File: src/rtl/game_timer_pkg.sv
// Shared encodings for the Morse game timer sequencer.
package game_timer_pkg;

    localparam int unsigned STATE_W             = 3;
    localparam int unsigned TICK_CYCLES_DEFAULT = 50_000_000;

    typedef enum logic [STATE_W-1:0] {
        ST_IDLE    = 3'd0,
        ST_ARM     = 3'd1,
        ST_RUN     = 3'd2,
        ST_PAUSE   = 3'd3,
        ST_TIMEOUT = 3'd4
    } state_e;

endpackage

File: src/rtl/tick_divider.sv
// Game-second divider: counts enabled cycles and flags the terminal count combinationally
// so the caller can register it alongside its own decisions.
module tick_divider #(
    parameter int unsigned TICK_CYCLES = 4
) (
    input  logic clk,
    input  logic rst,
    input  logic clear_i,
    input  logic enable_i,
    output logic tc_o
);

    localparam int unsigned DIV_W = (TICK_CYCLES > 1) ? $clog2(TICK_CYCLES) : 1;
    localparam logic [DIV_W-1:0] DIV_MAX = DIV_W'(TICK_CYCLES - 1);

    logic [DIV_W-1:0] div_q, div_d;

    assign tc_o = enable_i && (div_q == DIV_MAX);

    always_comb begin
        div_d = div_q;
        if (clear_i) begin
            div_d = '0;
        end else if (enable_i) begin
            div_d = (div_q == DIV_MAX) ? '0 : div_q + 1'b1;
        end
    end

    always_ff @(posedge clk) begin
        if (!rst) begin
            div_q <= '0;
        end else begin
            div_q <= div_d;
        end
    end

endmodule

File: src/rtl/game_timer_ctrl.sv
// Countdown chain sequencer for the Morse game timer.
// Define GAME_TIMER_PAUSE_EN to enable the PAUSE state; otherwise pause is ignored.
module game_timer_ctrl
    import game_timer_pkg::*;
#(
    parameter int unsigned TICK_CYCLES = TICK_CYCLES_DEFAULT
) (
    input  logic               clk,
    input  logic               rst,
    input  logic               start,
    input  logic               abort,
    input  logic               pause,
    input  logic               chain_done,
    output logic               reconfig,
    output logic               borrow_dn,
    output logic               running,
    output logic               timeout,
    output logic [STATE_W-1:0] state_o
);

    state_e state_q, state_d;
    logic   reconfig_q, reconfig_d;
    logic   borrow_dn_q, borrow_dn_d;
    logic   running_q, running_d;
    logic   timeout_q, timeout_d;
    logic   div_clear, div_en, div_tc;

`ifndef GAME_TIMER_PAUSE_EN
    logic unused_pause;
    assign unused_pause = pause;
`endif

    tick_divider #(
        .TICK_CYCLES (TICK_CYCLES)
    ) u_tick_divider (
        .clk      (clk),
        .rst      (rst),
        .clear_i  (div_clear),
        .enable_i (div_en),
        .tc_o     (div_tc)
    );

    always_comb begin
        state_d = state_q;
        div_en  = 1'b0;
        if (abort) begin
            state_d = ST_IDLE;
        end else begin
            case (state_q)
                ST_IDLE:    if (start) state_d = ST_ARM;
                ST_ARM:     state_d = ST_RUN;
                ST_RUN: begin
                    if (start)           state_d = ST_ARM;
                    else if (chain_done) state_d = ST_TIMEOUT;
`ifdef GAME_TIMER_PAUSE_EN
                    else if (pause)      state_d = ST_PAUSE;
`endif
                    else                 div_en  = 1'b1;
                end
`ifdef GAME_TIMER_PAUSE_EN
                ST_PAUSE: begin
                    if (start)           state_d = ST_ARM;
                    else if (chain_done) state_d = ST_TIMEOUT;
                    else if (!pause)     state_d = ST_RUN;
                end
`endif
                ST_TIMEOUT: if (start) state_d = ST_ARM;
                default:    state_d = ST_IDLE;
            endcase
        end

        // Divider restarts from zero on every (re)load; holds through PAUSE and TIMEOUT.
        div_clear   = (state_d == ST_IDLE) || (state_d == ST_ARM) || (state_q == ST_ARM);
        reconfig_d  = (state_d == ST_ARM);
        borrow_dn_d = div_tc;
        running_d   = (state_d == ST_RUN);
        timeout_d   = (state_d == ST_TIMEOUT);
    end

    always_ff @(posedge clk) begin
        if (!rst) begin
            state_q     <= ST_IDLE;
            reconfig_q  <= 1'b0;
            borrow_dn_q <= 1'b0;
            running_q   <= 1'b0;
            timeout_q   <= 1'b0;
        end else begin
            state_q     <= state_d;
            reconfig_q  <= reconfig_d;
            borrow_dn_q <= borrow_dn_d;
            running_q   <= running_d;
            timeout_q   <= timeout_d;
        end
    end

    assign reconfig  = reconfig_q;
    assign borrow_dn = borrow_dn_q;
    assign running   = running_q;
    assign timeout   = timeout_q;
    assign state_o   = state_q;

endmodule

File: config.mk
export PLATFORM = ihp-sg13g2
export DESIGN_NAME = game_timer_ctrl
export DESIGN_NICKNAME = d
export VERILOG_FILES = /design/src/rtl/game_timer_pkg.sv /design/src/rtl/tick_divider.sv /design/src/rtl/game_timer_ctrl.sv
export SDC_FILE = /design/constraint.sdc
export NUM_CORES = 1
export LEC_CHECK = 0
export BUFFER_PORTS_ARGS = -buffer_cell sg13g2_buf_2
export CAP_MARGIN = 20
export CORE_ASPECT_RATIO = 0.7
export CORE_MARGIN = 30
export CORE_UTILIZATION = 30
export CTS_BUF_LIST = sg13g2_buf_8 sg13g2_buf_16
export DETAILED_ROUTE_END_ITERATION = 7
export PLACE_DENSITY = 0.45
export SLEW_MARGIN = 5
export SYNTH_ARGS = -nofsm -noshare
export SYNTH_HDL_FRONTEND = slang
export SYNTH_SLANG_ARGS = --single-unit
File: constraint.sdc
create_clock -name clk -period 2.4 [get_ports clk]
set_clock_uncertainty 0.05 [all_clocks]
set_input_delay 0.12 -clock clk [delete_from_list [all_inputs] [get_ports clk]]
set_output_delay 0.12 -clock clk [all_outputs]
set_load 0.01 [all_outputs]
# After elaboration in Yosys (flattened, before gate mapping)
# Cells that the tools add are included.
[totals]
inputBits = 6
reg_bits = 33
elab_cells = 32
[classes]
bitwise = 1
add_sub_neg = 1
reduce_logical = 7
mux = 10
n_eq_ne = 7
[ops]
columns = ["operator", "count"]
rows = [
  ["26-bit by 1-bit adder with 26-bit output (second input constant)", 1],
  ["26-bit == test (second input constant)", 1],
  ["26-bit 2-to-1 mux", 1],
  ["3-bit 2-to-1 mux", 4],
  ["3-bit one-hot mux with 3 select lines", 1],
  ["3-bit by 1-bit == test with 1-bit output (second input constant)", 2],
  ["3-bit by 2-bit == test with 1-bit output (second input constant)", 2],
  ["3-bit == test (second input constant)", 2],
  ["3-bit logical NOT", 2],
  ["1-bit 2-to-1 mux", 4],
  ["2-bit OR reduction", 2],
  ["1-bit logical OR", 2],
  ["1-bit logical AND", 1],
  ["1-bit NOT", 1],
]

# Longest topological paths before layout
# Gate-level depths: netlist of run 1.
[logic_depth]
word_depth = 8
mapped_depth = 6
depth_no_buf = 5

# Hierarchy
# Synthesis of run 1 repeated with hierarchy kept, for this count alone.
[unflattened]
cells_unflattened = 180
hier_area_um2 = 3015.5
[by_module_without_submodules]
columns = ["mod", "area_each_um2", "cells_each", "n_inst", "seq_area_each_um2"]
rows = [
  ["tick_divider", 2583.7, 153, 1, 1273.7],
  ["game_timer_ctrl", 431.8, 27, 1, 196.0],
]

# Least setup slack after synthesis of run 1
# Ideal clock, no wire load.
[synth_timing]
kind = "register to register"
start = "register, netlist name running"
end = "register u_tick_divider.div_q[25]"
arrival_time_ps = 1044
required_time_ps = 2223
slack_ps = 1179
stages_incl_launch_ff = 6
n_path_buf = 0
synth_period_minus_slack_ps = 1221
setup_ps = 127
cell_sequence = "dfrbpq_1 nor2b_2 nand4_1 nor3_2 nand4_1 a21oi_1"
[synth_rtl]
columns = ["element", "line_no", "rtl"]
rows = [
  ["end signal, assigned", "tick_divider.sv:33", "div_q <= div_d;"],
  ["end, declared", "tick_divider.sv:16", "logic [DIV_W-1:0] div_q, div_d;"],
]

# Final worst setup path of run 1
[layout_timing]
start = "register u_tick_divider.div_q[1]"
end = "register u_tick_divider.div_q[12]"
[layout_between]
elab_chain_cells = 2
elab_cells_between_ends = 3
[layout_lines]
columns = ["element", "line_no", "rtl"]
rows = [
  ["26-bit by 1-bit adder with 26-bit output or 26-bit == test (tied branches)", "tick_divider.sv:25", "div_d = (div_q == DIV_MAX) ? '0 : div_q + 1'b1;"],
  ["26-bit 2-to-1 mux (*)", "tick_divider.sv:25", ""],
]
# Mark *: on every way between the ends. The rest lies on a longest branch, timed or not.
# A chain may end at the register's enable or synchronous reset.

==> results of run 1 <==
path summary, 6_finish.rpt:
kind	startpoint	endpoint	slack, ns	cells after the start
max	u_tick_divider.div_q[1]	u_tick_divider.div_q[12]	0.79	5
min	rst	running	0.08	3
max reg2reg	u_tick_divider.div_q[1]	u_tick_divider.div_q[12]	0.79	5
min reg2reg	u_tick_divider.div_q[21]	u_tick_divider.div_q[21]	0.27	2
synth_stat cells:
library cell  count
xor2_1           13
nor2_2            1
nor3_2            1
and2_1            9
buf_1             8
and3_2            1
and4_1            2
nand4_1          19
nand3_1          13
nand2_1          15
buf_2             1
nor4_1            6
and3_1            5
a21o_1            2
nand2b_1          2
dfrbpq_1         30
a21oi_1          11
a221oi_1          1
nor3_1            3
xnor2_1           5
nor2b_2           1
or2_1             2
o21ai_1           6
nor4_2            2
nor2b_1           2
nor2_1           23
a22oi_1           1
inv_1             8
tiehi             1
per-layer routing:
metal / GRT usage [%] / up-vias / part of all wire, %
Metal1: - / 768 / -
Metal2: 6.70 / 637 / 50
Metal5: 0 / - / 0
Metal4: 0 / 0 / 0.52
Metal3: 5.51 / 8 / 49
logic make-up (layout without fill, tap and decap cells):
kind of cell	Yosys count	after routing	synth area share (%)
and+or+nand+nor	107	107	33.1
DFF	30	30	47.8
AOI/OAI and AO/OA	21	21	6.67
xor gates and xnor gates	18	18	8.51
buffers and inverters	17	37	3.60
other	1	30	0.236
through the flow:
step / hold slack [ns] / utilization [%]
after global placement: 0.264 / 33.6
final: 0.0801 / 35.8
after global routing: 0.0753 / 35.8
after CTS: 0.0720 / 35.8
after floorplan: 0.155 / -
after detailed placement: 0.263 / 33.6
power by group through the flow:
stage                 logic, W  clock network [W]  registers [W]
floorplan           0.00000924                  0       0.000685
global placement     0.0000151                  0       0.000685
detailed placement   0.0000148                  0       0.000685
CTS                  0.0000149           0.000442       0.000679
global route         0.0000180           0.000457       0.000679
finish               0.0000154           0.000428       0.000679
registers in the layout, indices dropped and copies added (netlist names):
signal                count
reconfig                  1
borrow_dn                 1
state_o                   1
running                   1
u_tick_divider.div_q     26
critical path, cell delays in order (launching register included):
cell	delay, ns
dfrbpq_1	0.22
nand4_1	0.20
nor2_1	0.29
nand4_1	0.47
nand3_1	0.13
a221oi_1	0.10
layout make-up:
class,instances,area (um2)
Clock inverter,2,10.9
Fill cell,667,6430
Inverter,8,43.5
Tie cell,30,218
Clock buffer,9,212
Sequential cell,30,1470
Multi-Input combinational cell,146,1480
Timing Repair Buffer,18,151
==> reports/qor.csv, run 1 <==
stage;metric;value;unit
sta;finalCriticalPeriod;1.61;ns
global_route;grt_pass1_vias;1488;
logic_synthesis;synth_cells;194;
global_route;grt_first_pass_wirelength;8880;um
sta;maxSlewHeadroom;81.7;%
drt;via_per_inst;5.81;
layout;drive_gt1_share;10.7;%
floorplanning;design.core.area;10000;um2
floorplanning;die_area;26200;um2
floorplanning;fp.dieW;181;um
clocking;clk_pin_slew;0.03;ns
logic_synthesis;synth.top_cell.area_share;47.8;%
drt;route.metal3.wl;2660;um
power;seq_power_share;60.5;%
power;netSwitchingFraction;14.5;%
power;p_comb_share;1.4;%
layout;finalInstanceArea;3590;um2
clocking;cts_repair_resize_count;0;
power;power.switching;0.000162;W
drt;metal2Wirelength;2740;um
power;total_power;0.00112;W
clocking;root_buffer;buf_8;
floorplanning;initial_core_util;30.7;%
floorplanning;io_pins;13;
placement;gp_congestion;0.456;
layout;layout.nets;249;
clocking;cts_max_path_buffers;2;
power;power_leakage;410;nW
clocking;clock-sinks;30;
floorplanning;tapCellCount;0;
logic_synthesis;ys_types;29;
placement;port-buffer-count;11;
clocking;cts_buffers;9;
min_path;hp-class;in -> reg;
critical_path;cp-end-kind;register;
logic_synthesis;ys_seq_area_share;47.8;%
sta;rsz0062_at_grt;false;
flow_run;cap_violations;0;
drt;ant_nets;0;
layout;final_cell_count_no_fill;243;
placement;place_area;3370;um2
sta;hold_violations;0;
sta;post-route-period-util;66.9;%
layout;mostFrequentLayoutCells;dfrbpq_1 (30), tiehi (30), nor2_1 (23);
floorplanning;rows;22;
layout;antenna_cells;0;
power;p_int;0.000960;W
drt;route.detailed.drc;0;
sta;tightestPinTransition;0.459;ns
critical_path;cp-start-kind;register;
power;pwr_density_cell;313;nW/um2
sta;setup_viol_count_final;0;
drt;wl;5430;um
placement;hpwl;4080;um
global_route;grt_max_degree;9;
run_status;outcome;finished, final reports clean;
clocking;htree_levels;3;
drt;drt_iter0_markers;88;
logic_synthesis;synth_warnings;1;
power;ir_drop;1900;uV
critical_path;worstPathRequired;2.39;ns
critical_path;crit_fanout;8;
clocking;cts_setup_buffers;0;
drt;dr.pass1.iters;4;
sta;fin_ws;0.795;ns
critical_path;path_class;reg -> reg;
logic_synthesis;synth_largest_area_cell;dfrbpq_1;
clocking;cts_tree;built;
logic_synthesis;netlist_top_cells_area;dfrbpq_1 (48%), nand4_1 (6.7%), xor2_1 (6.1%);
logic_synthesis;ys_ff_latch;30;
clocking;cts_hold_buffers;0;
placement;preCtsSetupSlack;0.776;ns
placement;place_inst;232;
logic_synthesis;syn_area;3070;um2
sta;fin_setup_tns;0;ns
sta;slew_viol_final;0;
drt;avgRoutedWirePerCell;22.4;um
drt;metal4_length;28;um
global_route;antenna_found_initial;0;
logic_synthesis;postSynthAreaPerCell;15.8;um2
sta;drv_fanout;0;
clocking;insertion_delay;0.17;ns
sta;fmax;623;MHz
power;p_clk_share;38.1;%
global_route;gr-total-overflow;0;
drt;dr_total_vias;1413;
floorplanning;die_y;145;um
layout;area_growth;16.8;%
global_route;grt_use_total;3.03;%
critical_path;arrival;1.59;ns
Power figures use the tool's default switching activity.
==> run 2, diff against run 1 <==
==> constraint.sdc (replaced) <==
create_clock -name clk -period 1.7 [get_ports clk]
set_clock_uncertainty 0.05 [all_clocks]
set_input_delay 0.085 -clock clk [delete_from_list [all_inputs] [get_ports clk]]
set_output_delay 0.085 -clock clk [all_outputs]
set_load 0.01 [all_outputs]
==> run 2 against run 1 <==
Effect of this change: critical path depth grew 1; fmax grew 11%; clock-buffer cell count is the same; largest cell class unchanged.
==> reports/qor.csv, run 2 (synthesis gave the netlist of run 1 again) <==
stage;metric;value;unit
sta;fin_setup_tns;0;ns
power;pwr_density_cell;435;nW/um2
clocking;cts_repair_resize_count;0;
critical_path;worstPathRequired;1.69;ns
sta;setup_viol_count_final;0;
sta;post-route-period-util;84.8;%
floorplanning;tapCellCount;0;
global_route;gr-usage-metal4;0;%
critical_path;crit_fanout;8;
sta;hold_violations;0;
layout;area_growth;18.1;%
drt;drt_iter0_markers;41;
placement;hpwl;4050;um
power;p_comb_share;1.4;%
critical_path;arrival;1.43;ns
layout;layout.nets;253;
flow_run;cap_violations;0;
sta;drv_fanout;0;
floorplanning;design.core.area;10000;um2
layout;antenna_cells;0;
power;power_leakage;407;nW
clocking;htree_levels;3;
global_route;grt_pass1_vias;1404;
critical_path;worstPathCellList;nand4_1 > nor4_2 > buf_1 > and2_1 > nand4_1 > o21ai_1;
floorplanning;io_pins;13;
min_path;hold_path_depth;2;
layout;fill_cells;675;
floorplanning;rows;22;
drt;ant_nets;0;
run_status;outcome;finished, final reports clean;
floorplanning;fp.dieW;181;um
layout;ff_latch_area;1470;um2
sta;slew_viol_final;0;
drt;dr.pass1.iters;4;
placement;preCtsSetupSlack;0.267;ns
critical_path;cp-end-kind;register;
critical_path;critPathTopFamily;simple AND/OR/NAND/NOR gates;
clocking;cts_hold_buffers;0;
clocking;cts_buffers;9;
clocking;insertion_delay;0.17;ns
layout;drive_gt1_share;11.3;%
clocking;clock-sinks;30;
layout;largest_reg_flops;26;
critical_path;cp-start-kind;register;
layout;multi_input_comb_area;1480;um2
drt;route.detailed.drc;0;
critical_path;critPathBufInv;1;
global_route;gr-max-usage-layer;Metal2;
global_route;grt_use_total;2.88;%
critical_path;r2r_cells;6;
floorplanning;die_y;145;um
global_route;metal2_usage;6.64;%
clocking;clk_pin_slew;0.03;ns
sta;fin_ws;0.259;ns
critical_path;max_stage_delay;0.38;ns
clocking;root_buffer;buf_8;
power;netSwitchingFraction;14.1;%
placement;port-buffer-count;11;
drt;avgRoutedWirePerCell;21.1;um
sta;tightestPinTransition;0.375;ns
global_route;grt_first_pass_wirelength;8430;um
global_route;antenna_found_initial;0;
global_route;gr-total-overflow;0;
global_route;grt_max_degree;9;
sta;rsz0062_at_grt;false;
drt;wl;5210;um
power;ir_drop;3680;uV
global_route;metal3_usage;5.04;%
floorplanning;die_area;26200;um2
sta;maxSlewHeadroom;85.0;%
critical_path;worstSetupPathDepth;6;
power;p_clk_share;37.8;%
placement;gp_congestion;0.456;
power;seq_power_share;60.8;%
power;p_int;0.00135;W
critical_path;cp_common_cell;nand4_1;
drt;via_per_inst;5.51;
critical_path;path_class;reg -> reg;
clocking;cts_setup_buffers;0;
clocking;cts_tree;built;
power;power.switching;0.000222;W
floorplanning;initial_core_util;30.7;%
sta;finalCriticalPeriod;1.44;ns
drt;dr_total_vias;1362;
layout;mostFrequentLayoutCells;dfrbpq_1 (30), tiehi (30), nor2_1 (23);
sta;fmax;694;MHz
min_path;hp-class;in -> reg;
critical_path;cp_slowest_cell;nor4_2;
layout;largest-register;u_tick_divider.div_q;
clocking;cts_max_path_buffers;2;
## run 2: stage by stage
step / cells / cell area, um2 / hold WS [ns] / power [W] / util (%)
floorplan: 223 / 3280 / 0.120 / 0.000980 / -
global placement: 236 / 3400 / 0.233 / 0.000988 / 34.0
detailed placement: 236 / 3400 / 0.228 / 0.000988 / 34.0
CTS: 247 / 3630 / 0.0429 / 0.00160 / 36.2
global route: 247 / 3630 / 0.0557 / 0.00162 / 36.2
finish: 247 / 3630 / 0.0572 / 0.00158 / 36.2
## run 2: metal layers
layer   part of all wire (%)  vias up  routed length [um]
Metal1                     -      780                   -
Metal3                    48        6                2520
Metal4                  0.73        0                  38
Metal2                    51      576                2660
Metal5                     0        -                   0
## run 2: layout make-up
type,instances,area share (%)
multi-input combinational,146,40.9
inverter,8,1.20
timing repair buffer,22,5.20
sequential,30,40.5
clock inverter,2,0.300
tie,30,6.00
clock buffer,9,5.85
## run 2: worst paths after layout
kind                                 start                       end  slack [ns]
setup / recovery   u_tick_divider.div_q[1]  u_tick_divider.div_q[15]        0.26
hold / removal                         rst                  reconfig        0.06
hold reg to reg   u_tick_divider.div_q[22]  u_tick_divider.div_q[22]        0.27
setup reg to reg   u_tick_divider.div_q[1]  u_tick_divider.div_q[15]        0.26
## run 2: power groups by stage
stage,Combinational [W],Sequential [W],Clock [W]
finish,0.0000216,0.000959,0.000596
global route,0.0000258,0.000959,0.000639
CTS,0.0000210,0.000959,0.000619
detailed placement,0.0000209,0.000967,0
global placement,0.0000211,0.000967,0
floorplan,0.0000130,0.000967,0
==> run 3, diff against run 2 <==
==> constraint.sdc (replaced) <==
create_clock -name clk -period 1.5 [get_ports clk]
set_clock_uncertainty 0.05 [all_clocks]
set_input_delay 0.075 -clock clk [delete_from_list [all_inputs] [get_ports clk]]
set_output_delay 0.075 -clock clk [all_outputs]
set_load 0.01 [all_outputs]
==> run 3 against run 2 <==
Effect of this change: sequential power is 14% higher; clock power grew 14%; hold slack lost 0.0083 ns; critical path depth increased by 1; routed wire length grew 1.8%; total power grew 14%; critical endpoint unchanged.
==> reports/qor.csv, run 3 (synthesis gave the netlist of run 1 again) <==
stage;metric;value;unit
power;pwr_density_cell;487;nW/um2
critical_path;cp-start-kind;register;
placement;hpwl;4110;um
clocking;cts_repair_resize_count;0;
floorplanning;die_y;145;um
critical_path;arrival;1.33;ns
sta;fmax;749;MHz
placement;port-buffer-count;11;
sta;post-route-period-util;89.0;%
floorplanning;design.core.area;10000;um2
sta;fin_setup_tns;0;ns
sta;fin_ws;0.165;ns
drt;wl;5300;um
critical_path;max_stage_delay;0.22;ns
clocking;clk_pin_slew;0.02;ns
critical_path;worst_r2r_endpoint;u_tick_divider.div_q[15];
placement;gp_congestion;0.459;
clocking;cts_hold_buffers;0;
min_path;hold_end;state_o[2];
sta;finalCriticalPeriod;1.34;ns
floorplanning;rows;22;
clocking;cts_max_path_buffers;2;
global_route;grt_pass1_vias;1528;
critical_path;cp-end-kind;register;
clocking;cts_setup_buffers;0;
critical_path;cp_common_cell;nand4_1;
layout;antenna_cells;0;
layout;ff_latch_area;1470;um2
global_route;grt_first_pass_wirelength;8750;um
clocking;cts_tree;built;
critical_path;path_class;reg -> reg;
critical_path;worstPathCellList;nand4_1 > nor4_2 > buf_2 > buf_1 > and2_1 > nand4_1 > o21ai_1;
layout;mostFrequentLayoutCells;dfrbpq_1 (30), tiehi (30), nor2_1 (23);
power;ir_drop;5240;uV
min_path;holdCritStartpoint;chain_done;
drt;avgRoutedWirePerCell;20.8;um
clocking;root_buffer;buf_8;
flow_run;cap_violations;0;
floorplanning;tapCellCount;0;
drt;via_per_inst;5.59;
run_status;outcome;finished, final reports clean;
sta;slew_viol_final;0;
layout;area_growth;19.7;%
drt;route.detailed.drc;0;
sta;hold_violations;0;
critical_path;reg2reg_from;u_tick_divider.div_q[1];
critical_path;crit_fanout;7;
floorplanning;fp.dieW;181;um
layout;largest_reg_flops;26;
global_route;antenna_found_initial;0;
layout;multi_input_comb_area;1480;um2
critical_path;worstPathRequired;1.49;ns
layout;drive_gt1_share;10.6;%
critical_path;cp_slowest_cell;dfrbpq_1;
critical_path;r2r_setup_slack;0.16;ns
clocking;clock-sinks;30;
global_route;grt_use_total;2.95;%
layout;fill_cells;673;
drt;dr_total_vias;1425;
sta;tightestPinTransition;0.321;ns
layout;largest-register;u_tick_divider.div_q;
drt;dr.pass1.iters;4;
drt;drt_iter0_markers;54;
clocking;cts_buffers;9;
clocking;insertion_delay;0.17;ns
placement;preCtsSetupSlack;0.167;ns
clocking;htree_levels;3;
min_path;hold_path_depth;3;
layout;layout.nets;261;
sta;rsz0062_at_grt;false;
global_route;gr-total-overflow;0;
global_route;grt_max_degree;9;
floorplanning;initial_core_util;30.7;%
sta;setup_viol_count_final;0;
floorplanning;die_area;26200;um2
drt;ant_nets;0;
critical_path;r2r_cells;7;
sta;maxSlewHeadroom;87.2;%
sta;drv_fanout;0;
power;power_leakage;403;nW
min_path;hp-class;in -> reg;
floorplanning;io_pins;13;
run 3: cell types whose count changed in the layout (fill, tap and decap cells not counted), sizes merged:
cell	delta
buf	+8
run 3: area by class of cell:
type	count	share of cell area, %
multi-input cells	146	40.4
flip-flops and latches	30	40.0
repair buffers	30	6.51
tie cells	30	5.92
clock buffers	9	5.77
inverters	8	1.18
clock inverters	2	0.296
run 3: through the flow:
step	utilization, %	hold WS, ns	cell area (um2)	instances	total power [W]
6_report	36.7	0.0489	3680	255	0.00179
3_5_place_dp	34.5	0.228	3450	244	0.00112
3_3_place_gp	34.5	0.228	3450	244	0.00112
4_1_cts	36.7	0.0444	3680	255	0.00181
2_1_floorplan	-	0.110	3280	223	0.00111
5_1_grt	36.7	0.0450	3680	255	0.00185
run 3: critical path: cells and delay by family, from the launching register on:
family,cells,cell delay (ns)
AO/OA/AOI/OAI,1,0.06
buffers and inverters,2,0.30
flip-flops,1,0.22
AND/OR/NAND/NOR,4,0.58
run 3: per-layer routing:
| layer | wire length (um) | part of all wire, % | global-route usage, % |
|---|---|---|---|
| Metal5 | 0 | 0 | 0 |
| Metal4 | 11 | 0.21 | 0 |
| Metal3 | 2590 | 49 | 5.30 |
| Metal2 | 2700 | 51 | 6.64 |
run 3: worst max path at each step:
stage | endpoint | start | slack, ns | depth (start not counted)
3_5_place_dp | u_tick_divider.div_q[16] | running | 0.17 | 6
2_1_floorplan | u_tick_divider.div_q[25] | running | 0.28 | 5
4_1_cts | u_tick_divider.div_q[25] | u_tick_divider.div_q[13] | 0.16 | 5
5_1_grt | u_tick_divider.div_q[16] | running | 0.03 | 6
6_report | u_tick_divider.div_q[15] | u_tick_divider.div_q[1] | 0.16 | 7
3_3_place_gp | u_tick_divider.div_q[7] | u_tick_divider.div_q[7] | 0.18 | 5
run 3: power breakdown:
part,switching [W],internal [W],total (W)
logic,0.0000171,0.00000707,0.0000242
clock network,0.000237,0.000443,0.000680
registers,0.00000132,0.00109,0.00109
total,0.000255,0.00154,0.00179
